This run uses the IHP SG13G2 PDK with a modified .lib file. The gates' delay, capacitance and power values were changed, so the results differ from those of the original IHP SG13G2. The other PDK files (.lef, .gds, wire RC) are unchanged.

[src/rtl/calc_pkg.sv]
// Shared constants and enums for the calculator port issuer.
package calc_pkg;

  localparam int unsigned CALC_CMD_W  = 4;
  localparam int unsigned CALC_DATA_W = 32;
  localparam int unsigned CALC_TAG_W  = 2;

  typedef enum logic [CALC_CMD_W-1:0] {
    CmdNop = 4'd0,
    CmdAdd = 4'd1,
    CmdSub = 4'd2,
    CmdShl = 4'd5,
    CmdShr = 4'd6
  } calc_cmd_e;

  typedef enum logic [1:0] {
    RespNone    = 2'd0,
    RespOk      = 2'd1,
    RespOvf     = 2'd2,
    RespInvalid = 2'd3
  } calc_resp_e;

  typedef enum logic [0:0] {
    StIdle = 1'b0,
    StOp2  = 1'b1
  } issuer_state_e;

endpackage

[src/rtl/calc_tag_alloc.sv]
// Tag table busy tracking: lowest-free allocation, occupancy count and, with
// CALC_TIMEOUT_EN defined, per-tag response watchdogs.
module calc_tag_alloc
  import calc_pkg::*;
#(
  parameter int unsigned NUM_TAGS       = 4,
  parameter int unsigned TIMEOUT_CYCLES = 64
) (
  input  logic                  PClk,
  input  logic                  reset,
  input  logic                  alloc,
  input  logic                  free_req,
  input  logic [CALC_TAG_W-1:0] free_req_tag,
  output logic [NUM_TAGS-1:0]   busy,
  output logic                  free_avail,
  output logic [CALC_TAG_W-1:0] free_tag,
  output logic [2:0]            count,
  output logic                  to_valid,
  output logic [CALC_TAG_W-1:0] to_tag
);

  logic [NUM_TAGS-1:0] busy_q, busy_d;

  assign busy = busy_q;

  // Allocation looks only at registered state, so a tag freed this cycle
  // becomes allocatable one cycle later.
  always_comb begin
    free_tag   = '0;
    free_avail = ~&busy_q;
    for (int i = NUM_TAGS - 1; i >= 0; i--) begin
      if (!busy_q[i]) free_tag = CALC_TAG_W'(i);
    end
  end

  always_comb begin
    count = '0;
    for (int i = 0; i < NUM_TAGS; i++) begin
      count = count + 3'(busy_q[i]);
    end
  end

  always_comb begin
    busy_d = busy_q;
    if (alloc)    busy_d[free_tag]     = 1'b1;
    if (free_req) busy_d[free_req_tag] = 1'b0;
    if (to_valid) busy_d[to_tag]       = 1'b0;
  end

  always_ff @(posedge PClk) begin
    if (!reset) begin
      busy_q <= '0;
    end else begin
      busy_q <= busy_d;
    end
  end

`ifdef CALC_TIMEOUT_EN
  localparam int unsigned CntW = $clog2(TIMEOUT_CYCLES);
  localparam logic [CntW-1:0] CntMax = CntW'(TIMEOUT_CYCLES - 1);

  logic [CntW-1:0]     cnt_q [NUM_TAGS];
  logic [CntW-1:0]     cnt_d [NUM_TAGS];
  logic [NUM_TAGS-1:0] expired;

  // An expired tag waits while any real response completes this cycle; a
  // response to the expired tag itself frees it and cancels the timeout.
  always_comb begin
    expired = '0;
    to_tag  = '0;
    for (int i = 0; i < NUM_TAGS; i++) begin
      expired[i] = busy_q[i] && (cnt_q[i] == CntMax);
    end
    for (int i = NUM_TAGS - 1; i >= 0; i--) begin
      if (expired[i]) to_tag = CALC_TAG_W'(i);
    end
    to_valid = (|expired) && !free_req;
  end

  always_comb begin
    for (int i = 0; i < NUM_TAGS; i++) begin
      cnt_d[i] = cnt_q[i];
      if (alloc && (free_tag == CALC_TAG_W'(i))) begin
        cnt_d[i] = '0;
      end else if (busy_q[i] && !expired[i]) begin
        cnt_d[i] = cnt_q[i] + 1'b1;
      end
    end
  end

  always_ff @(posedge PClk) begin
    if (!reset) begin
      for (int i = 0; i < NUM_TAGS; i++) cnt_q[i] <= '0;
    end else begin
      for (int i = 0; i < NUM_TAGS; i++) cnt_q[i] <= cnt_d[i];
    end
  end
`else
  logic unused_timeout_cfg;

  assign unused_timeout_cfg = (TIMEOUT_CYCLES != 0);
  assign to_valid           = 1'b0;
  assign to_tag             = '0;
`endif

endmodule

[src/rtl/calc_port_issuer.sv]
// Calculator port request issuer: tags requests, drives the two-cycle
// cmd/operand sequence and matches responses. CALC_TIMEOUT_EN adds watchdogs.
module calc_port_issuer
  import calc_pkg::*;
#(
  parameter int unsigned CMD_W          = CALC_CMD_W,
  parameter int unsigned DATA_W         = CALC_DATA_W,
  parameter int unsigned NUM_TAGS       = 4,
  parameter int unsigned TIMEOUT_CYCLES = 64
) (
  input  logic              PClk,
  input  logic              reset,
  input  logic              req_valid,
  output logic              req_ready,
  input  logic [CMD_W-1:0]  req_cmd,
  input  logic [DATA_W-1:0] req_op1,
  input  logic [DATA_W-1:0] req_op2,
  output logic [CMD_W-1:0]  PCmd,
  output logic [DATA_W-1:0] PData,
  output logic [1:0]        PTag,
  input  logic [1:0]        out_resp,
  input  logic [DATA_W-1:0] out_data,
  input  logic [1:0]        out_tag,
  output logic              cpl_valid,
  output logic [1:0]        cpl_resp,
  output logic [DATA_W-1:0] cpl_data,
  output logic [1:0]        cpl_tag,
  output logic [CMD_W-1:0]  cpl_cmd,
  output logic [2:0]        outstanding,
  output logic              spurious_err
);

  issuer_state_e state_q, state_d;

  logic [CMD_W-1:0]      pcmd_q, pcmd_d;
  logic [DATA_W-1:0]     pdata_q, pdata_d;
  logic [1:0]            ptag_q, ptag_d;
  logic [DATA_W-1:0]     op2_q, op2_d;
  logic [CMD_W-1:0]      cmd_tbl_q [NUM_TAGS];

  logic                  cpl_valid_q, cpl_valid_d;
  logic [1:0]            cpl_resp_q, cpl_resp_d;
  logic [DATA_W-1:0]     cpl_data_q, cpl_data_d;
  logic [1:0]            cpl_tag_q, cpl_tag_d;
  logic [CMD_W-1:0]      cpl_cmd_q, cpl_cmd_d;
  logic                  spur_q, spur_d;

  logic [NUM_TAGS-1:0]   busy;
  logic                  free_avail;
  logic [CALC_TAG_W-1:0] free_tag;
  logic                  alloc;
  logic                  handshake;
  logic                  resp_valid;
  logic                  resp_hit;
  logic                  to_valid;
  logic [CALC_TAG_W-1:0] to_tag;

  calc_tag_alloc #(
    .NUM_TAGS      (NUM_TAGS),
    .TIMEOUT_CYCLES(TIMEOUT_CYCLES)
  ) u_tag_alloc (
    .PClk        (PClk),
    .reset       (reset),
    .alloc       (alloc),
    .free_req    (resp_hit),
    .free_req_tag(out_tag),
    .busy        (busy),
    .free_avail  (free_avail),
    .free_tag    (free_tag),
    .count       (outstanding),
    .to_valid    (to_valid),
    .to_tag      (to_tag)
  );

  // Gated by reset so the port never looks ready while reset is asserted.
  assign req_ready  = reset && (state_q == StIdle) && free_avail;
  assign handshake  = req_valid && req_ready;
  assign resp_valid = (out_resp != RespNone);
  assign resp_hit   = resp_valid && busy[out_tag];

  always_comb begin
    state_d = state_q;
    pcmd_d  = CMD_W'(CmdNop);
    pdata_d = '0;
    ptag_d  = '0;
    op2_d   = op2_q;
    alloc   = 1'b0;
    unique case (state_q)
      StIdle: begin
        if (handshake) begin
          alloc   = 1'b1;
          pcmd_d  = req_cmd;
          pdata_d = req_op1;
          ptag_d  = free_tag;
          op2_d   = req_op2;
          state_d = StOp2;
        end
      end
      StOp2: begin
        pdata_d = op2_q;
        state_d = StIdle;
      end
    endcase
  end

  // Real responses take priority; a pending timeout retries next cycle.
  always_comb begin
    cpl_valid_d = 1'b0;
    cpl_resp_d  = cpl_resp_q;
    cpl_data_d  = cpl_data_q;
    cpl_tag_d   = cpl_tag_q;
    cpl_cmd_d   = cpl_cmd_q;
    spur_d      = spur_q | (resp_valid && !resp_hit);
    if (resp_hit) begin
      cpl_valid_d = 1'b1;
      cpl_resp_d  = out_resp;
      cpl_data_d  = out_data;
      cpl_tag_d   = out_tag;
      cpl_cmd_d   = cmd_tbl_q[out_tag];
    end else if (to_valid) begin
      cpl_valid_d = 1'b1;
      cpl_resp_d  = RespNone;
      cpl_data_d  = '0;
      cpl_tag_d   = to_tag;
      cpl_cmd_d   = cmd_tbl_q[to_tag];
    end
  end

  always_ff @(posedge PClk) begin
    if (!reset) begin
      state_q     <= StIdle;
      pcmd_q      <= '0;
      pdata_q     <= '0;
      ptag_q      <= '0;
      op2_q       <= '0;
      cpl_valid_q <= 1'b0;
      cpl_resp_q  <= '0;
      cpl_data_q  <= '0;
      cpl_tag_q   <= '0;
      cpl_cmd_q   <= '0;
      spur_q      <= 1'b0;
      for (int i = 0; i < NUM_TAGS; i++) cmd_tbl_q[i] <= '0;
    end else begin
      state_q     <= state_d;
      pcmd_q      <= pcmd_d;
      pdata_q     <= pdata_d;
      ptag_q      <= ptag_d;
      op2_q       <= op2_d;
      cpl_valid_q <= cpl_valid_d;
      cpl_resp_q  <= cpl_resp_d;
      cpl_data_q  <= cpl_data_d;
      cpl_tag_q   <= cpl_tag_d;
      cpl_cmd_q   <= cpl_cmd_d;
      spur_q      <= spur_d;
      if (alloc) cmd_tbl_q[free_tag] <= req_cmd;
    end
  end

  assign PCmd         = pcmd_q;
  assign PData        = pdata_q;
  assign PTag         = ptag_q;
  assign cpl_valid    = cpl_valid_q;
  assign cpl_resp     = cpl_resp_q;
  assign cpl_data     = cpl_data_q;
  assign cpl_tag      = cpl_tag_q;
  assign cpl_cmd      = cpl_cmd_q;
  assign spurious_err = spur_q;

endmodule
[config.mk]
export PLATFORM = ihp-sg13g2
export DESIGN_NAME = calc_port_issuer
export DESIGN_NICKNAME = d
export VERILOG_FILES = /design/src/rtl/calc_pkg.sv /design/src/rtl/calc_tag_alloc.sv /design/src/rtl/calc_port_issuer.sv
export SDC_FILE = /design/constraint.sdc
export NUM_CORES = 1
export LEC_CHECK = 0
export BUFFER_PORTS_ARGS = -buffer_cell sg13g2_buf_4
export CAP_MARGIN = 20
export CORE_UTILIZATION = 35
export CTS_CLUSTER_DIAMETER = 80
export CTS_CLUSTER_SIZE = 4
export DETAILED_ROUTE_END_ITERATION = 10
export GPL_TIMING_DRIVEN = 0
export LIB_FILES = /design/modified/sg13g2_stdcell_typ_1p20V_25C.lib
export SYNTH_ARGS = -nofsm -noshare
export SYNTH_HDL_FRONTEND = slang
export SYNTH_SLANG_ARGS = --single-unit
[constraint.sdc]
create_clock -name PClk -period 0.8 [get_ports PClk]
set_input_delay 0.08 -clock PClk [delete_from_list [all_inputs] [get_ports PClk]]
set_output_delay 0.08 -clock PClk [all_outputs]
set_load 0.05 [all_outputs]
[ihp-sg13g2_excerpts/config.mk]
# From ihp-sg13g2/config.mk (excerpt)
# The design's config.mk overrides what is set with ?=.
export DONT_USE_CELLS += \
sg13g2_lgcp_1 \
sg13g2_sighold \
sg13g2_slgcp_1 \
sg13g2_dfrbp_2
export MIN_ROUTING_LAYER    ?= Metal2
export MAX_ROUTING_LAYER    ?= Metal5
[ihp-sg13g2_excerpts/tech.lef]
# From ihp-sg13g2/lef/sg13g2_tech.lef (excerpt)
LAYER Metal1
  TYPE ROUTING ;
  DIRECTION HORIZONTAL ;
  PITCH 0.42 ;
  WIDTH 0.16 ;
END Metal1
LAYER Metal2
  TYPE ROUTING ;
  DIRECTION VERTICAL ;
  PITCH 0.48 ;
  WIDTH 0.20 ;
END Metal2
LAYER Metal3
  TYPE ROUTING ;
  DIRECTION HORIZONTAL ;
  PITCH 0.42 ;
  WIDTH 0.20 ;
END Metal3
LAYER Metal4
  TYPE ROUTING ;
  DIRECTION VERTICAL ;
  PITCH 0.48 ;
  WIDTH 0.20 ;
END Metal4
LAYER Metal5
  TYPE ROUTING ;
  DIRECTION HORIZONTAL ;
  PITCH 0.42 ;
  WIDTH 0.20 ;
END Metal5
# From ihp-sg13g2/lef/sg13g2_stdcell.lef (excerpt)
SITE CoreSite
  CLASS CORE ;
  SIZE 0.48 BY 3.78 ;
END CoreSite
[ihp-sg13g2_excerpts/setRC.tcl]
# From ihp-sg13g2/setRC.tcl (excerpt)
# kohm/um and pF/um, for estimates until the routed wires are extracted.
set_layer_rc -layer Metal2 -resistance 2.53519E-03 -capacitance 1.69121E-04
set_layer_rc -layer Metal3 -resistance 1.54329E-03 -capacitance 1.82832E-04
set_layer_rc -layer Metal4 -resistance 6.31424E-04 -capacitance 1.66454E-04
set_layer_rc -layer Metal5 -resistance 6.84051E-04 -capacitance 8.57431E-05
set_wire_rc -signal -resistance 2.07259E-03 -capacitance 1.73072E-04
set_wire_rc -clock -resistance 2.48603E-03 -capacitance 1.44812E-04
[ihp-sg13g2_excerpts/modified/cells.lib]
/* modified .lib (not the original values) */
/* An excerpt, not the whole library; the values are the modified ones that the flow read. It holds,
   for a selection of cell families, the type with the most instances after synthesis of run 1. It
   also covers part of the worst setup path after synthesis of run 1. Delay tables are given for
   some arcs of that path, cut to the rows and columns near its slews and loads. Further tables are
   examples, with their first few index points only. Everything else is left out. */
/* /design/modified/sg13g2_stdcell_typ_1p20V_25C.lib (modified) */
library (sg13g2_stdcell_typ_1p20V_25C) {
  delay_model : table_lookup;
  capacitive_load_unit (1,pf);
  leakage_power_unit : "1pW";
  time_unit : "1ns";
  voltage_unit : "1V";
  nom_voltage : 1.2;
  power_lut_template (POWER_7x7ds1) {
    variable_1 : input_transition_time;
    variable_2 : total_output_net_capacitance;
  }
  lu_table_template (TIMING_DELAY_7x7ds1) {
    variable_1 : input_net_transition;
    variable_2 : total_output_net_capacitance;
  }
  power_lut_template (passive_POWER_7x1ds1) {
    variable_1 : input_transition_time;
  }
  cell (sg13g2_a21oi_1) {
    area : 9.072;
    cell_leakage_power : 115.622;
    pin (Y) {
      direction : "output";
      function : "!((A1*A2)+B1)";
      max_capacitance : 0.3;
      timing () {
        related_pin : "A1";
        timing_sense : negative_unate;
        timing_type : combinational;
        cell_rise (TIMING_DELAY_7x7ds1) {
          index_1 ("0.0186, 0.0966, 0.174");
          index_2 ("0.001, 0.0234");
          values ( \
            "0.0286152, 0.109009", \
            "0.0443152, 0.128809", \
            "0.0529093, 0.145456" \
          );
        }
      }
      internal_power () {
        related_pin : "B1";
        rise_power (POWER_7x7ds1) {
          index_1 ("0.0186, 0.0966, 0.174");
          index_2 ("0.001, 0.0234");
          values ( \
            "0.00160949, 0.00193062", \
            "0.00156683, 0.00175201", \
            "0.00167735, 0.00169707" \
          );
        }
      }
    }
    pin (A1) {
      direction : "input";
      capacitance : 0.00217002;
      rise_capacitance : 0.00214986;
      fall_capacitance : 0.00219018;
    }
    pin (A2) {
      direction : "input";
      capacitance : 0.00219563;
      rise_capacitance : 0.00222899;
      fall_capacitance : 0.00216228;
    }
    pin (B1) {
      direction : "input";
      capacitance : 0.00207237;
      rise_capacitance : 0.00212314;
      fall_capacitance : 0.00202161;
    }
  }
  cell (sg13g2_and2_1) {
    area : 9.072;
    cell_leakage_power : 115.592;
    pin (X) {
      direction : "output";
      function : "(A*B)";
      max_capacitance : 0.3;
      timing () {
        related_pin : "A";
        timing_sense : positive_unate;
        timing_type : combinational;
        cell_rise (TIMING_DELAY_7x7ds1) {
          index_1 ("0.0186, 0.0966");
          index_2 ("0.001, 0.0234");
          values ( \
            "0.0603307, 0.122925", \
            "0.0896234, 0.153103" \
          );
        }
      }
    }
    pin (A) {
      direction : "input";
      capacitance : 0.00200862;
      rise_capacitance : 0.00201005;
      fall_capacitance : 0.00200718;
    }
    pin (B) {
      direction : "input";
      capacitance : 0.00200353;
      rise_capacitance : 0.00204571;
      fall_capacitance : 0.00196136;
    }
  }
  cell (sg13g2_buf_1) {
    area : 7.2576;
    cell_leakage_power : 69.4997;
    pin (X) {
      direction : "output";
      function : "A";
      max_capacitance : 0.3;
      timing () {
        related_pin : "A";
        timing_sense : positive_unate;
        timing_type : combinational;
        cell_rise (TIMING_DELAY_7x7ds1) {
          index_1 ("0.0186, 0.0966");
          index_2 ("0.001, 0.0234");
          values ( \
            "0.0328026, 0.0761079", \
            "0.054763, 0.0984905" \
          );
        }
        cell_fall (TIMING_DELAY_7x7ds1) {
          index_1 ("0.0186, 0.0966");
          index_2 ("0.0234, 0.039");
          values ( \
            "0.0712081, 0.0942308", \
            "0.0938098, 0.116876" \
          );
        }
      }
    }
    pin (A) {
      direction : "input";
      capacitance : 0.00221812;
      rise_capacitance : 0.00224688;
      fall_capacitance : 0.00218937;
    }
  }
  cell (sg13g2_buf_2) {
    area : 9.072;
    pin (X) {
      direction : "output";
      function : "A";
      max_capacitance : 0.6;
      timing () {
        related_pin : "A";
        timing_sense : positive_unate;
        timing_type : combinational;
        cell_fall (TIMING_DELAY_7x7ds1) {
          index_1 ("0.0186, 0.0966");
          index_2 ("0.001, 0.0468");
          values ( \
            "0.0402915, 0.0808949", \
            "0.0642369, 0.105698" \
          );
        }
      }
    }
    pin (A) {
      direction : "input";
      capacitance : 0.00256687;
      rise_capacitance : 0.00260974;
      fall_capacitance : 0.00252401;
    }
  }
  cell (sg13g2_dfrbpq_1) {
    area : 48.9888;
    cell_leakage_power : 306.31;
    pin (Q) {
      direction : "output";
      function : "IQ";
      max_capacitance : 0.3;
      timing () {
        related_pin : "CLK";
        timing_sense : non_unate;
        timing_type : rising_edge;
        cell_rise (TIMING_DELAY_7x7ds1) {
          index_1 ("0.0186, 0.0966, 0.174");
          index_2 ("0.001, 0.0234, 0.039");
          values ( \
            "0.0875347, 0.124071, 0.148328", \
            "0.108574, 0.145433, 0.169755", \
            "0.122949, 0.15974, 0.184056" \
          );
        }
      }
    }
    pin (CLK) {
      direction : "input";
      capacitance : 0.00196647;
      rise_capacitance : 0.00210824;
      fall_capacitance : 0.00180108;
      internal_power () {
        rise_power (passive_POWER_7x1ds1) {
          index_1 ("0.0186, 0.0966, 0.174");
          values ( \
            "0.00773276, 0.00746235, 0.00748083" \
          );
        }
      }
    }
    pin (D) {
      direction : "input";
      capacitance : 0.00100793;
      rise_capacitance : 0.00100077;
      fall_capacitance : 0.0010151;
    }
    pin (RESET_B) {
      direction : "input";
      capacitance : 0.00361153;
      rise_capacitance : 0.00361858;
      fall_capacitance : 0.00360565;
    }
    ff (IQ,IQN) {
      clear : "RESET_B'";
      clocked_on : "CLK";
      next_state : "D";
    }
  }
  cell (sg13g2_inv_1) {
    area : 5.4432;
    cell_leakage_power : 67.4134;
    pin (Y) {
      direction : "output";
      function : "!(A)";
      max_capacitance : 0.3;
      timing () {
        related_pin : "A";
        timing_sense : negative_unate;
        timing_type : combinational;
        cell_fall (TIMING_DELAY_7x7ds1) {
          index_1 ("0.0186, 0.0966");
          index_2 ("0.001, 0.0234");
          values ( \
            "0.012328, 0.0447319", \
            "0.0246042, 0.073067" \
          );
        }
      }
    }
    pin (A) {
      direction : "input";
      capacitance : 0.00215059;
      rise_capacitance : 0.0021894;
      fall_capacitance : 0.00211178;
    }
  }
  cell (sg13g2_mux2_1) {
    area : 18.144;
    cell_leakage_power : 295.607;
    pin (X) {
      direction : "output";
      function : "(!S*A0)+(S*A1)";
      max_capacitance : 0.3;
      timing () {
        related_pin : "A0";
        timing_sense : positive_unate;
        timing_type : combinational;
        cell_rise (TIMING_DELAY_7x7ds1) {
          index_1 ("0.0186, 0.0966, 0.174");
          index_2 ("0.001, 0.0234, 0.039");
          values ( \
            "0.0528785, 0.100146, 0.129856", \
            "0.0766482, 0.124138, 0.153913", \
            "0.0928234, 0.140911, 0.170782" \
          );
        }
      }
    }
    pin (A0) {
      direction : "input";
      capacitance : 0.0020298;
      rise_capacitance : 0.0020608;
      fall_capacitance : 0.0019988;
    }
    pin (A1) {
      direction : "input";
      capacitance : 0.00210577;
      rise_capacitance : 0.00213664;
      fall_capacitance : 0.00207489;
    }
    pin (S) {
      direction : "input";
      capacitance : 0.00368673;
      rise_capacitance : 0.00372051;
      fall_capacitance : 0.00365294;
    }
  }
  cell (sg13g2_nand3_1) {
    area : 9.072;
    cell_leakage_power : 49.6953;
    pin (Y) {
      direction : "output";
      function : "!(A*B*C)";
      max_capacitance : 0.3;
      timing () {
        related_pin : "A";
        timing_sense : negative_unate;
        timing_type : combinational;
        cell_rise (TIMING_DELAY_7x7ds1) {
          index_1 ("0.0186, 0.0966, 0.174");
          index_2 ("0.001, 0.0234");
          values ( \
            "0.0212634, 0.0741914", \
            "0.0409142, 0.109865", \
            "0.0506653, 0.138214" \
          );
        }
      }
      internal_power () {
        related_pin : "C";
        rise_power (POWER_7x7ds1) {
          index_1 ("0.0186, 0.0966, 0.174");
          index_2 ("0.001, 0.0234");
          values ( \
            "0.00232837, 0.00234017", \
            "0.00211818, 0.00223454", \
            "0.00217747, 0.0021787" \
          );
        }
      }
    }
    pin (A) {
      direction : "input";
      capacitance : 0.00215983;
      rise_capacitance : 0.0021868;
      fall_capacitance : 0.00213285;
    }
    pin (B) {
      direction : "input";
      capacitance : 0.00225712;
      rise_capacitance : 0.00233618;
      fall_capacitance : 0.00217805;
    }
    pin (C) {
      direction : "input";
      capacitance : 0.00223438;
      rise_capacitance : 0.00232519;
      fall_capacitance : 0.00214357;
    }
  }
  cell (sg13g2_nor2_1) {
    area : 7.2576;
    cell_leakage_power : 48.0956;
    pin (Y) {
      direction : "output";
      function : "!(A+B)";
      max_capacitance : 0.3;
    }
    pin (A) {
      direction : "input";
      capacitance : 0.0031319;
      rise_capacitance : 0.00310255;
      fall_capacitance : 0.00316126;
    }
    pin (B) {
      direction : "input";
      capacitance : 0.00300663;
      rise_capacitance : 0.00308255;
      fall_capacitance : 0.0029307;
    }
  }
  cell (sg13g2_nor3_1) {
    area : 9.072;
    pin (Y) {
      direction : "output";
      function : "!(A+B+C)";
      max_capacitance : 0.3;
      timing () {
        related_pin : "A";
        timing_sense : negative_unate;
        timing_type : combinational;
        cell_rise (TIMING_DELAY_7x7ds1) {
          index_1 ("0.0186, 0.0966");
          index_2 ("0.039, 0.0648");
          values ( \
            "0.329714, 0.510023", \
            "0.351962, 0.532903" \
          );
        }
      }
    }
    pin (A) {
      direction : "input";
      capacitance : 0.00310131;
      rise_capacitance : 0.00305923;
      fall_capacitance : 0.00314337;
    }
    pin (B) {
      direction : "input";
      capacitance : 0.00311293;
      rise_capacitance : 0.00310303;
      fall_capacitance : 0.00312284;
    }
    pin (C) {
      direction : "input";
      capacitance : 0.00298572;
      rise_capacitance : 0.00306547;
      fall_capacitance : 0.00290598;
    }
  }
  cell (sg13g2_o21ai_1) {
    area : 9.072;
    cell_leakage_power : 122.841;
    pin (Y) {
      direction : "output";
      function : "!((A1+A2)*B1)";
      max_capacitance : 0.3;
      timing () {
        related_pin : "A1";
        timing_sense : negative_unate;
        timing_type : combinational;
        cell_rise (TIMING_DELAY_7x7ds1) {
          index_1 ("0.0186, 0.0966");
          index_2 ("0.001, 0.0234");
          values ( \
            "0.0655047, 0.219154", \
            "0.0934413, 0.250911" \
          );
        }
      }
    }
    pin (A1) {
      direction : "input";
      capacitance : 0.00232637;
      rise_capacitance : 0.00239028;
      fall_capacitance : 0.00226245;
    }
    pin (A2) {
      direction : "input";
      capacitance : 0.00230501;
      rise_capacitance : 0.002434;
      fall_capacitance : 0.00217603;
    }
    pin (B1) {
      direction : "input";
      capacitance : 0.00221464;
      rise_capacitance : 0.00227674;
      fall_capacitance : 0.00215255;
    }
  }
  cell (sg13g2_or2_1) {
    area : 9.072;
    cell_leakage_power : 140.172;
    pin (X) {
      direction : "output";
      function : "(A+B)";
      max_capacitance : 0.3;
      timing () {
        related_pin : "A";
        timing_sense : positive_unate;
        timing_type : combinational;
        cell_rise (TIMING_DELAY_7x7ds1) {
          index_1 ("0.0186, 0.0966, 0.174");
          index_2 ("0.001, 0.0234");
          values ( \
            "0.0428387, 0.0929792", \
            "0.0710831, 0.121621", \
            "0.0892977, 0.140497" \
          );
        }
      }
    }
    pin (A) {
      direction : "input";
      capacitance : 0.00180219;
      rise_capacitance : 0.00179529;
      fall_capacitance : 0.00180908;
    }
    pin (B) {
      direction : "input";
      capacitance : 0.0016769;
      rise_capacitance : 0.00171474;
      fall_capacitance : 0.00163905;
    }
  }
  cell (sg13g2_tiehi) {
    area : 7.2576;
    cell_leakage_power : 46.4529;
    pin (L_HI) {
      direction : "output";
      function : "1";
    }
  }
  cell (sg13g2_xnor2_1) {
    area : 14.5152;
    cell_leakage_power : 116.86;
    pin (Y) {
      direction : "output";
      function : "!(A^B)";
      max_capacitance : 0.3;
      timing () {
        related_pin : "A";
        timing_sense : non_unate;
        timing_type : combinational;
        cell_rise (TIMING_DELAY_7x7ds1) {
          index_1 ("0.0186, 0.0966");
          index_2 ("0.001, 0.0234, 0.039");
          values ( \
            "0.0320937, 0.109985, 0.163045", \
            "0.0483433, 0.128964, 0.182239" \
          );
        }
      }
    }
    pin (A) {
      direction : "input";
      capacitance : 0.00466609;
      rise_capacitance : 0.00469363;
      fall_capacitance : 0.00463854;
    }
    pin (B) {
      direction : "input";
      capacitance : 0.0042233;
      rise_capacitance : 0.00424098;
      fall_capacitance : 0.00420562;
    }
  }
}
(results with the modified .lib)
## After elaboration in Yosys (flattened, before gate mapping)

Memory sizes are Yosys's and may differ from the RTL's. A register that Yosys moved wholly into a read port is not among the register bits.
Index checks and enable logic that the tools add are counted.

| storage, ports and cells | value |
|---|---|
| input port bits | 107 |
| memories kept | 1 |
| memory bits (writable) | 16 |
| register bits after elaboration | 113 |
| output and inout bits | 84 |

Memory list:

| memory | words | bits a word | rd ports | clocked after Yosys merged registers in | wr ports | RTL line | text |
|---|---|---|---|---|---|---|---|
| cmd_tbl_q | 4 | 4 | 1 | 1 | 4 | calc_port_issuer.sv:39 | `logic [CMD_W-1:0] cmd_tbl_q [NUM_TAGS];` |

| operators by class | value |
|---|---|
| reduce and logical (&&, ||, !) cells | 15 |
| muxes and demuxes | 28 |
| $lt $le $gt $ge | 4 |
| bitwise logic cells | 7 |
| add/sub/neg operators | 3 |

Operators by type and width:

| operator | count |
|---|---|
| 32-bit 2-to-1 mux | 2 |
| 32-bit case mux with 2 select lines | 1 |
| 2-bit 2-to-1 mux | 7 |
| 4-bit 2-to-1 mux | 3 |
| 1-bit 2-to-1 mux | 11 |
| 1-bit logical AND | 7 |
| 3-bit by 1-bit adder with 3-bit output | 2 |
| 2-bit by 3-bit < comparator with 1-bit output (second input constant) | 2 |
| 4-bit AND | 1 |
| 1-bit demux with 2-bit select | 2 |
| 2-bit by 1-bit greater-or-equal comparator with 1-bit output (second input constant) | 2 |
| 4-bit NOT | 1 |
| 4-bit bitwise OR | 1 |
| 4-bit AND reduction | 1 |
| 4-bit OR reduction | 1 |
| 1-bit zero test | 3 |
| 1-bit NOT | 3 |
| 3-bit OR reduction | 1 |
| 1-bit by 1-bit adder with 2-bit output | 1 |
| 1-bit binary-select mux with 2-bit select | 1 |
| 1-bit case mux with 2 select lines | 1 |
| 2-bit AND reduction | 1 |
| 2-bit nonzero test | 1 |
| 1-bit bitwise OR | 1 |

## Longest topological paths before layout

Gate-level depths: netlist of run 1.

| depth | value |
|---|---|
| word-level depth | 12 |
| depth in mapped cells | 8 |

## Modules after synthesis

A second synthesis of run 1 with hierarchy kept.

| unflattened totals | value |
|---|---|
| cells, all modules | 607 |
| area, all modules | 11097.3 sq um |

By module, submodules not included:

| module | area an instance (sq um) | cells each | instances |
|---|---|---|---|
| calc_port_issuer | 10580.2 | 567 | 1 |
| calc_tag_alloc | 517.1 | 40 | 1 |

## Worst setup path after synthesis of run 1

OpenSTA, ideal clock, no wires.

| timing | value |
|---|---|
| kind | input to output |
| start | input port reset |
| end | output port req_ready |
| stages on the path | 5 |
| data arrival time | 0.745 ns |
| slack | -0.025 ns |
| buffers on the path | 3 |
| cell sequence | buf_1 > inv_1 > buf_2 > buf_1 > nor3_1 |

| between the ends | value |
|---|---|
| word-level cells in the longest chain between the ends | 2 |

RTL lines:

| element | RTL line | text |
|---|---|---|
| start: declaration | calc_port_issuer.sv:12 | `input logic reset,` |
| 1-bit logical AND (2 in series) | calc_port_issuer.sv:76 | `assign req_ready = reset && (state_q == StIdle) && free_avail;` |
| end: declaration | calc_port_issuer.sv:14 | `output logic req_ready,` |

Every way passes these cells.

## Worst setup path in the final report of run 1

| timing | value |
|---|---|
| start | register u_tag_alloc.busy_q[2], in the netlist u_tag_alloc.busy[2] |
| end | output port outstanding[1] |

| between the ends | value |
|---|---|
| word-level cells in the longest chain between the ends | 2 |

RTL lines:

| element | RTL line | text |
|---|---|---|
| start: declaration | calc_tag_alloc.sv:22 | `logic [NUM_TAGS-1:0] busy_q, busy_d;` |
| start signal: assignment | calc_tag_alloc.sv:54 | `busy_q <= busy_d;` |
| 3-bit by 1-bit adder with 3-bit output (2 in series) | calc_tag_alloc.sv:39 | `count = count + 3'(busy_q[i]);` |
| end: declaration | calc_port_issuer.sv:29 | `output logic [2:0] outstanding,` |

Every way passes these cells.

## Use of the excerpt's cells after synthesis of run 1

Cells by type:

| cell type | count | total area (sq um) |
|---|---|---|
| dfrbpq_1 | 133 | 6515.5 |
| a21oi_1 | 80 | 725.8 |
| nand3_1 | 40 | 362.9 |
| o21ai_1 | 40 | 362.9 |
| nor2_1 | 40 | 290.3 |
| buf_1 | 27 | 196.0 |
| buf_2 | 21 | 190.5 |
| mux2_1 | 18 | 326.6 |
| and2_1 | 16 | 145.2 |
| inv_1 | 5 | 27.2 |
| xnor2_1 | 2 | 29.0 |
| nor3_1 | 2 | 18.1 |
| or2_1 | 2 | 18.1 |
| tiehi | 1 | 7.3 |
| types not in the excerpt (15) | 128 | 1412.2 |
| all cells | 555 | 10627.5 |

## Slew, load and delay along the worst setup path after synthesis of run 1

OpenSTA, ideal clock, no wires.

| start of the path | value |
|---|---|
| kind | input to output |
| input arrival | 0.0800 ns |

Arcs:

| cell type | pins | edge in and out | input transition (ns) | load capacitance (pF) | arc delay (ns) |
|---|---|---|---|---|---|
| buf_1 | A to X | rise to rise | 0.0000 | 0.0216 | 0.0673 |
| inv_1 | A to Y | rise to fall | 0.0636 | 0.0085 | 0.0334 |
| buf_2 | A to X | fall to fall | 0.0251 | 0.0217 | 0.0607 |
| buf_1 | A to X | fall to fall | 0.0303 | 0.0296 | 0.0838 |
| nor3_1 | A to Y | fall to rise | 0.0650 | 0.0500 | 0.4200 |

| end of the path | value |
|---|---|
| data arrival time | 0.7452 ns |
| required time | 0.7200 ns |
| slack | -0.0252 ns |

(results with the modified .lib)
==> flow_summary.json, run 1 <==
{
  "status": "finished, violations left",
  "violations": "fanout limit",
  "cts_buffers": 49,
  "wl_per_cell_um": 27.1,
  "synth_area_um2": 10600,
  "hold_violations": 0,
  "ir_drop_v": 0.0118,
  "drc": 0,
  "fmax_mhz": 1320,
  "dp_cells": 924,
  "wl_um": 29600,
  "nNetsFinal": 1195,
  "critical_path_arrival_ps": 680,
  "coreArea_um2": 29600,
  "power_leakage_nw": 655,
  "final_common_cell": "buf_4",
  "io_buffer_count": 188,
  "die_h_um": 209,
  "overflow": 0,
  "clk_pin_slew_ps": 20,
  "ys_seq_area_frac": 0.613,
  "place.gp.congestion": 0.524,
  "dr.pass1.iters": 4,
  "n_fill_cell": 1413,
  "relSlewSlack": 0.918,
  "reg2reg_setup_slack_ps": 40,
  "fp-row-count": 45,
  "dp_slack_ps": -301,
  "ctsRootBufferMaster": "buf_8",
  "crit_fanout": 8,
  "grt.total_usage": 0.0893,
  "area_growth_pct": 76.6,
  "final_cell_mix": "196 x buf_4, 133 x tiehi, 131 x dfrbpq_1, 102 x dlygate4sd3_1, 72 x a21oi_1",
  "critPathRequiredTime_ps": 720,
  "critPathMostFrequentCell": "buf_8",
  "multi_input_area_um2": 3640,
  "antenna_found_initial": 0,
  "synth.avg_cell_area_um2": 19.2,
  "timing.final.crit_share": 0.950,
  "die_w_um": 209,
  "fin_cells": 1091,
  "drive_gt1_frac": 0.301,
  "grt_pass1_wl_um": 44200,
  "finalPower_mw": 15.2,
  "grt_max_degree": 17,
  "tapCellCount": 0,
  "max_stage_delay_ps": 100,
  "fin_ws_ps": 39.8,
  "setup_violations": 0,
  "drtIter0Drc": 198,
  "dp_hpwl_um": 21700,
  "fin_crit_ps": 760,
  "cts_buffer_depth": 3,
  "p_per_area_nw_per_um2": 811,
  "dieArea_um2": 43800,
  "cts_sinks": 133,
  "cts_tree": "built",
  "skew_ps": 4.32,
  "dr_total_vias": 5697,
  "detail-route-antenna-nets": 0,
  "yosys_warnings": 1,
  "drv_fanout": 1,
  "first_global_vias": 5981,
  "yosysUniqueCellTypes": 29,
  "critical_path.slowest_cell": "dfrbpq_1",
  "worstMarginPinSlew_ps": 206,
  "synth-seq-cells": 133,
  "start_util": 0.360,
  "finalMaxSlewViolations": 0,
  "viasPerCell": 5.22,
  "regArea_um2": 6520,
  "cap_violations": 0,
  "ios": 191,
  "rsz0062_at_grt": "yes",
  "hp-class": "input pin to flop",
  "worstSetupPathType": "flop to output port",
  "worstSetupEndpointType": "output port",
  "path_cells": "buf_2 > buf_8 > or2_1 > a21oi_2 > nor3_2 > buf_8",
  "diodes": 0,
  "syn_inst": 555,
  "h-tree-depth": 5,
  "critPathLaunchType": "flop",
  "clk_latency_ps": 220
}
[state kept, by name, summed over array words and instances (netlist names)]
| signal | flops |
|---|---|
| cpl_cmd | 4 |
| PTag | 2 |
| cpl_valid | 1 |
| PCmd | 4 |
| cpl_data | 32 |
| PData | 32 |
| cpl_tag | 2 |
| cmd_tbl_q | 16 |
| u_tag_alloc.busy | 4 |
| state_q | 1 |
| cpl_resp | 2 |
| op2_q | 32 |
| spurious_err | 1 |
[cell type report]
class | instances | share of cell area
Sequential cell | 133 | 0.347
Timing Repair Buffer | 354 | 0.285
Multi-Input combinational cell | 358 | 0.194
Clock buffer | 49 | 0.0801
Tie cell | 133 | 0.0514
Buffer | 54 | 0.0392
Clock inverter | 5 | 0.00145
Inverter | 5 | 0.00145
[logic make-up after synthesis]
group	Yosys count	synth area share
simple gates	178	0.142
compound gates	154	0.138
flops	133	0.613
buf+inv	63	0.0534
mux	23	0.0487
xor+xnor	3	0.00410
other cells	1	0.000683
[per-stage QoR]
step | utilization | cell area [um^2] | hold WS, ps | TNS, ps
after floorplan | - | 11600 | 140 | 0
after global placement | 0.485 | 14300 | 161 | 0
after detailed placement | 0.497 | 14700 | 163 | -19770
after CTS | 0.623 | 18400 | 3.72 | 0
after global routing | 0.635 | 18800 | 13.8 | -120
final | 0.635 | 18800 | 21.6 | 0
[power breakdown]
group / internal, mW / switching, mW
Combinational: 0.854 / 0.739
Sequential: 6.52 / 0.0618
Clock: 4.79 / 2.26
Total: 12.2 / 3.06
[layer usage]
metal,vias to the layer above,routed length (um),track usage
Metal5,-,0,0
Metal4,0,426,0
Metal3,70,12400,0.134
Metal2,2652,16800,0.235
Metal1,2975,-,-
[final timing paths]
check | startpoint | end | cells after the start
setup reg to reg | u_tag_alloc.busy[0] | op2_q[16] | 10
setup / recovery | u_tag_alloc.busy[2] | outstanding[1] | 6
hold / removal | out_tag[0] | cpl_tag[0] | 4
hold reg to reg | op2_q[8] | op2_q[8] | 2
[timing repair]
item | 4_1_cts | 5_1_grt
setup buffers | 5 | 11
pin swaps | 6 | 27
resized for setup | 73 | 48
endpoints found under the setup margin | 109 | 102
endpoints found under the hold margin | 110 | 0
hold buffers | 102 | 0
[synth_stat cells (all sizes together)]
cell type | instances | share of area
a21oi | 80 | 0.068
nand4 | 1 | 0.0010
or2 | 2 | 0.0017
nor3 | 2 | 0.0017
and2 | 16 | 0.014
nand2b | 33 | 0.028
a221oi | 1 | 0.0014
nand3 | 40 | 0.034
and3 | 2 | 0.0024
nor2 | 40 | 0.027
xor2 | 1 | 0.0014
mux2 | 18 | 0.031
tiehi | 1 | 0.00068
and4 | 2 | 0.0027
nor4 | 1 | 0.0020
a22oi | 32 | 0.033
dfrbpq | 133 | 0.61
o21ai | 40 | 0.034
mux4 | 5 | 0.018
nand2 | 36 | 0.025
xnor2 | 2 | 0.0027
nor2b | 3 | 0.0029
inv | 5 | 0.0026
a21o | 1 | 0.0012
buf | 58 | 0.051
[worst max-delay path, delay by kind of cell, from the launching register on]
kind	cells	cell delay, ps
buffers and inverters	3	180
and+or+nand+nor	2	150
DFF	1	100
AOI/OAI and AO/OA	1	40
Note: power is estimated with default switching activity, not from simulation.
==> inputs of run 2 (changes only) <==
==> constraint.sdc (replaced) <==
create_clock -name PClk -period 0.9 [get_ports PClk]
set_input_delay 0.09 -clock PClk [delete_from_list [all_inputs] [get_ports PClk]]
set_output_delay 0.09 -clock PClk [all_outputs]
set_load 0.05 [all_outputs]
(results with the modified .lib)
==> run 2 against run 1 <==
  * The run still ends with fanout limit unresolved
  * Utilization decreased by 2.6 points
  * Sequential power fell by 11%
  * Total power down 12%
  * First-iteration DRC count down 14%
  * Cell count decreased by 0.92%
  * Global-route usage down 0.21 points
  * Cell area down 4.2%
  * Critical path depth rose by 5
  * Routed wire length fell by 2.8%
  * Clock power fell by 12%
  * Flip-flop and latch count unchanged
  * Critical endpoint is now PData[19]
  * Highest routed layer unchanged
==> flow_summary.json, run 2 (same netlist as run 1, synthesis figures left out) <==
{
  "wl_metal2_um": 16100,
  "dp_slack_ps": -181,
  "finalPower_mw": 13.4,
  "fmax_mhz": 1150,
  "dp_cells": 924,
  "n_fill_cell": 1458,
  "grt_max_degree": 17,
  "path_cells": "buf_4 > buf_2 > and4_1 > buf_4 > nor4_2 > buf_2 > buf_4 > buf_8 > buf_4 > a22oi_1 > nor2_1",
  "p_sw_frac": 0.198,
  "detail-route-antenna-nets": 0,
  "ir_drop_v": 0.0211,
  "wl_um": 28800,
  "dieArea_um2": 43800,
  "drtIter0Drc": 171,
  "critical_path_arrival_ps": 1030,
  "status": "finished, violations left",
  "metal4_length_um": 465,
  "worstSetupEndpointType": "flop",
  "first_global_vias": 5999,
  "clk_latency_ps": 230,
  "ios": 191,
  "worstMarginPinSlew_ps": 218,
  "crit_fanout": 8,
  "critical_path.slowest_cell": "dfrbpq_1",
  "max_stage_delay_ps": 90,
  "dr_total_vias": 5617,
  "final_cell_mix": "206 x buf_4, 133 x dfrbpq_1, 133 x tiehi, 102 x dlygate4sd3_1, 80 x a21oi_1",
  "critPathMostFrequentCell": "buf_4",
  "antenna_found_initial": 0,
  "diodes": 0,
  "pwr-share-seq": 0.438,
  "h-tree-depth": 5,
  "dr.pass1.iters": 4,
  "final.setup.tns_ps": 0,
  "hp-class": "input pin to flop",
  "fin_area_um2": 18000,
  "viasPerCell": 5.20,
  "drv_fanout": 1,
  "drc": 0,
  "final_common_cell": "buf_4",
  "power_leakage_nw": 678,
  "combPwrFrac": 0.095,
  "post_dp_cell_area_um2": 14700,
  "ctsRootBufferMaster": "buf_8",
  "finalMaxSlewViolations": 0,
  "grt.total_usage": 0.0872,
  "drive_gt1_frac": 0.268,
  "die_h_um": 209,
  "io_buffer_count": 188,
  "cp_top_family": "buffers and inverters",
  "timing.final.crit_share": 0.970,
  "worstSetupPathType": "flop to flop",
  "area_growth_pct": 69.3,
  "overflow": 0,
  "nNetsFinal": 1185,
  "fp-row-count": 45,
  "place.gp.congestion": 0.521,
  "fin_crit_ps": 873,
  "start_util": 0.360,
  "hold_violations": 0,
  "critPathRequiredTime_ps": 1050,
  "critPathLaunchType": "flop",
  "grt_pass1_wl_um": 43100,
  "clkPwrFrac": 0.467,
  "cts_buffer_depth": 3,
  "timing.hold.ws_ps": 18.3,
  "internal_power_mw": 10.7,
  "wl_per_cell_um": 26.6,
  "routed-wl-metal3_um": 12200,
  "p_per_area_nw_per_um2": 742,
  "worst-path-buf-inv": 7,
  "cts_tree": "built",
  "tapCellCount": 0,
  "clk_pin_slew_ps": 10,
  "violations": "fanout limit",
  "dp_hpwl_um": 21500,
  "fin_ws_ps": 27.1,
  "cap_violations": 0,
  "reg2reg_setup_slack_ps": 30,
  "fin_cells": 1081,
  "die_w_um": 209,
  "cts_sinks": 133,
  "p_switching_mw": 2.64,
  "skew_ps": 11.6,
  "relSlewSlack": 0.913,
  "coreArea_um2": 29600,
  "cts_buffers": 49,
  "fin_util": 0.609,
  "setup_violations": 0
}
==> run 2: what timing repair did <==
item	CTS	global route
pin swaps	1	3
setup buffers	1	0
gates resized for setup	23	9
hold buffers	101	1
endpoints found under the hold margin	109	1
setup endpoints to repair	60	70
==> run 2: layout make-up <==
| cell class | count | area [um^2] | area share |
|---|---|---|---|
| Multi-Input combinational cell | 358 | 3550 | 0.197 |
| Sequential cell | 133 | 6520 | 0.362 |
| Tie cell | 133 | 965 | 0.0536 |
| Buffer | 58 | 561 | 0.0312 |
| Inverter | 5 | 27.2 | 0.00151 |
| Timing Repair Buffer | 340 | 4850 | 0.270 |
| Clock buffer | 49 | 1500 | 0.0836 |
| Clock inverter | 5 | 27.2 | 0.00151 |
==> run 2: path summary, 6_finish.rpt <==
check / startpoint / to / cells past startpoint
min: out_resp[0] / cpl_resp[0] / 3
max: u_tag_alloc.busy[3] / PData[19] / 11
max reg2reg: u_tag_alloc.busy[3] / PData[19] / 11
min reg2reg: cpl_data[23] / cpl_data[23] / 2
==> run 2: worst min-delay path: stages <==
cell and delay, ps:
buf_4 40, nand2_1 50, a21oi_1 40
==> run 2: routing by layer <==
metal	global-route usage	part of all wire	vias up
Metal4	0	0.016	0
Metal5	0	0	-
Metal2	0.225	0.56	2576
Metal3	0.134	0.42	86
Metal1	-	-	2955
==> run 2: power by group through the flow <==
stage | Sequential, mW | Combinational, mW | Clock (mW)
after floorplan | 6.02 | 0.349 | 0
after global placement | 5.87 | 0.945 | 0
after detailed placement | 5.88 | 0.995 | 0
after CTS | 5.85 | 1.26 | 6.30
after global routing | 5.86 | 1.38 | 6.61
final | 5.85 | 1.27 | 6.23
==> inputs of run 3 (changes only) <==
--- a/config.mk
+++ b/config.mk
@@ -5,6 +5,7 @@
 export SDC_FILE = /design/constraint.sdc
 export NUM_CORES = 1
 export LEC_CHECK = 0
+export ABC_AREA = 1
 export BUFFER_PORTS_ARGS = -buffer_cell sg13g2_buf_4
 export CAP_MARGIN = 20
 export CORE_UTILIZATION = 35
(results with the modified .lib)
==> run 3 against run 2 <==
  * Clock skew is 7.7 ps lower
  * The flow still finishes with violations (fanout limit)
  * Cell count grew 1.2%
  * Worst hold slack lost 7.1 ps
  * Largest power group unchanged
  * Synthesized cell count increased by 7.6%
==> flow_summary.json, run 3 <==
{
  "ctsRootBufferMaster": "buf_8",
  "finalMaxSlewViolations": 0,
  "crit_fanout": 8,
  "nNetsFinal": 1198,
  "dp_hpwl_um": 20400,
  "area_growth_pct": 65.6,
  "coreArea_um2": 29500,
  "ir_drop_v": 0.0164,
  "critPathRequiredTime_ps": 1060,
  "power_leakage_nw": 690,
  "hp-class": "input pin to flop",
  "p_per_area_nw_per_um2": 759,
  "ios": 191,
  "detail-route-antenna-nets": 0,
  "yosysTopAreaCell": "dfrbpq_1",
  "diodes": 0,
  "h-tree-depth": 5,
  "internal_power_mw": 10.7,
  "synth_commonest_cells": "133 x dfrbpq_1, 102 x nand2_1, 100 x a21oi_1, 76 x inv_1",
  "n_fill_cell": 1532,
  "critPathLaunchType": "flop",
  "cts_buffer_depth": 3,
  "drive_gt1_frac": 0.264,
  "worstMarginPinSlew_ps": 151,
  "p_switching_mw": 2.62,
  "critical_path_arrival_ps": 980,
  "timing.hold.ws_ps": 11.2,
  "io_buffer_count": 189,
  "first_global_vias": 5845,
  "tapCellCount": 0,
  "clk_pin_slew_ps": 10,
  "cap_violations": 0,
  "setup_violations": 0,
  "start_util": 0.358,
  "fp-row-count": 45,
  "timing.final.crit_share": 0.915,
  "wl_um": 27100,
  "ys_seq_area_frac": 0.617,
  "synth_area_leaders": "dfrbpq_1 62%, a21oi_1 8.6%, nand2_1 7.0%",
  "drv_fanout": 1,
  "drtIter0Drc": 150,
  "fin_util": 0.593,
  "p_sw_frac": 0.198,
  "critical_path.slowest_cell": "dfrbpq_1",
  "dr.pass1.iters": 4,
  "dieArea_um2": 43500,
  "yosys.cell_count.top_type": "dfrbpq_1",
  "path_cells": "nand2_2 > inv_2 > a21oi_2 > nand2_2 > buf_4 > buf_4 > buf_8 > buf_4 > buf_8 > buf_2 > a21oi_1",
  "pwr-share-seq": 0.443,
  "combPwrFrac": 0.089,
  "final_common_cell": "buf_4",
  "yosysUniqueCellTypes": 21,
  "drc": 0,
  "die_w_um": 209,
  "overflow": 0,
  "yosys_warnings": 1,
  "grt.total_usage": 0.0843,
  "finalPower_mw": 13.3,
  "clk_latency_ps": 220,
  "violations": "fanout limit",
  "grt_pass1_wl_um": 41000,
  "worstSetupEndpointType": "flop",
  "yosysTopAreaCellShare": 0.617,
  "relSlewSlack": 0.940,
  "antenna_found_initial": 0,
  "max_stage_delay_ps": 130,
  "die_h_um": 209,
  "cts_tree": "built",
  "critPathMostFrequentCell": "buf_4",
  "synth.avg_cell_area_um2": 17.7,
  "place.gp.congestion": 0.503,
  "dr_total_vias": 5423,
  "fmax_mhz": 1210,
  "grt_max_degree": 17,
  "final_cell_mix": "201 x buf_4, 133 x tiehi, 131 x dfrbpq_1, 101 x nand2_1, 100 x a21oi_1",
  "cts_buffers": 49,
  "viasPerCell": 4.96,
  "final.setup.tns_ps": 0,
  "hold_violations": 0,
  "clkPwrFrac": 0.468,
  "status": "finished, violations left",
  "cts_sinks": 133,
  "synthFlopType": "dfrbpq_1",
  "worstSetupPathType": "flop to flop",
  "synth_area_um2": 10600,
  "wl_per_cell_um": 24.8,
  "skew_ps": 3.93,
  "fin_crit_ps": 824,
  "synth-seq-cells": 133,
  "syn_inst": 597
}
[run 3: cell types whose count changed after synthesis, sizes merged, moves of 3 or more]
cell | before | now
mux2 | 18 | 0
a22oi | 32 | 43
nand4 | 1 | 4
nand2 | 36 | 106
nor2b | 3 | 0
a21oi | 80 | 104
and2 | 16 | 0
nor2 | 40 | 48
nand2b | 33 | 1
buf | 58 | 38
o21ai | 40 | 34
inv | 5 | 81
nand3 | 40 | 1
mux4 | 5 | 0
[run 3: cell type report]
class / instances / area (um^2) / share of cell area
inverters: 81 / 464 / 0.0266
flip-flops and latches: 133 / 6520 / 0.373
multi-input cells: 344 / 3000 / 0.172
tie cells: 133 / 965 / 0.0552
clock inverters: 5 / 27.2 / 0.00156
clock buffers: 49 / 1500 / 0.0860
plain buffers: 38 / 572 / 0.0327
repair buffers: 311 / 4430 / 0.254
[run 3: kinds of logic after synthesis]
logic type / share of synthesized area
buf+inv: 0.0982
xor+xnor: 0.00413
simple gates: 0.115
compound gates: 0.165
other cells: 0.000688
flops: 0.617
[run 3: per-stage QoR]
| stage | cell area (um^2) | setup slack, ps | std cells |
|---|---|---|---|
| 2_1_floorplan | 11500 | 181 | 729 |
| 3_3_place_gp | 14300 | 217 | 918 |
| 3_5_place_dp | 14500 | -224 | 952 |
| 4_1_cts | 17400 | 1.82 | 1090 |
| 5_1_grt | 17500 | -0.759 | 1094 |
| 6_report | 17500 | 76.1 | 1094 |
[run 3: metal layers]
layer	share of wire	wire length, um	track usage	vias to the layer above
Metal1	-	-	-	2917
Metal2	0.56	15300	0.218	2429
Metal3	0.42	11400	0.129	77
Metal4	0.015	408	0	0
Metal5	0	0	0	-
[run 3: power by group through the flow]
stage	registers [mW]	logic [mW]	clock network [mW]
4_1_cts	5.88	1.17	6.31
5_1_grt	5.89	1.30	6.61
3_5_place_dp	5.90	0.961	0
2_1_floorplan	6.03	0.340	0
3_3_place_gp	5.90	0.917	0
6_report	5.88	1.18	6.22
[run 3: worst paths after layout]
kind | startpoint | end | slack (ps) | cells past startpoint
hold reg to reg | op2_q[0] | op2_q[0] | 150 | 2
setup / recovery | u_tag_alloc.busy[0] | op2_q[30] | 80 | 11
hold / removal | req_op2[0] | op2_q[0] | 10 | 3
setup reg to reg | u_tag_alloc.busy[0] | op2_q[30] | 80 | 11
[run 3: critical path, delay by kind of cell, from the launching register on]
kind                   cells  cell delay [ps]
buffers and inverters      7              430
AND/OR/NAND/NOR            2              100
AO/OA/AOI/OAI              2               90
flip-flops                 1              130
[run 3: timing repair]
action                                 4_1_cts  5_1_grt
setup buffers                                0        4
hold buffers                                84        0
endpoints found under the hold margin       84        0
pin swaps                                    0        2
resized for setup                            6       10
setup endpoints to repair                   56       50
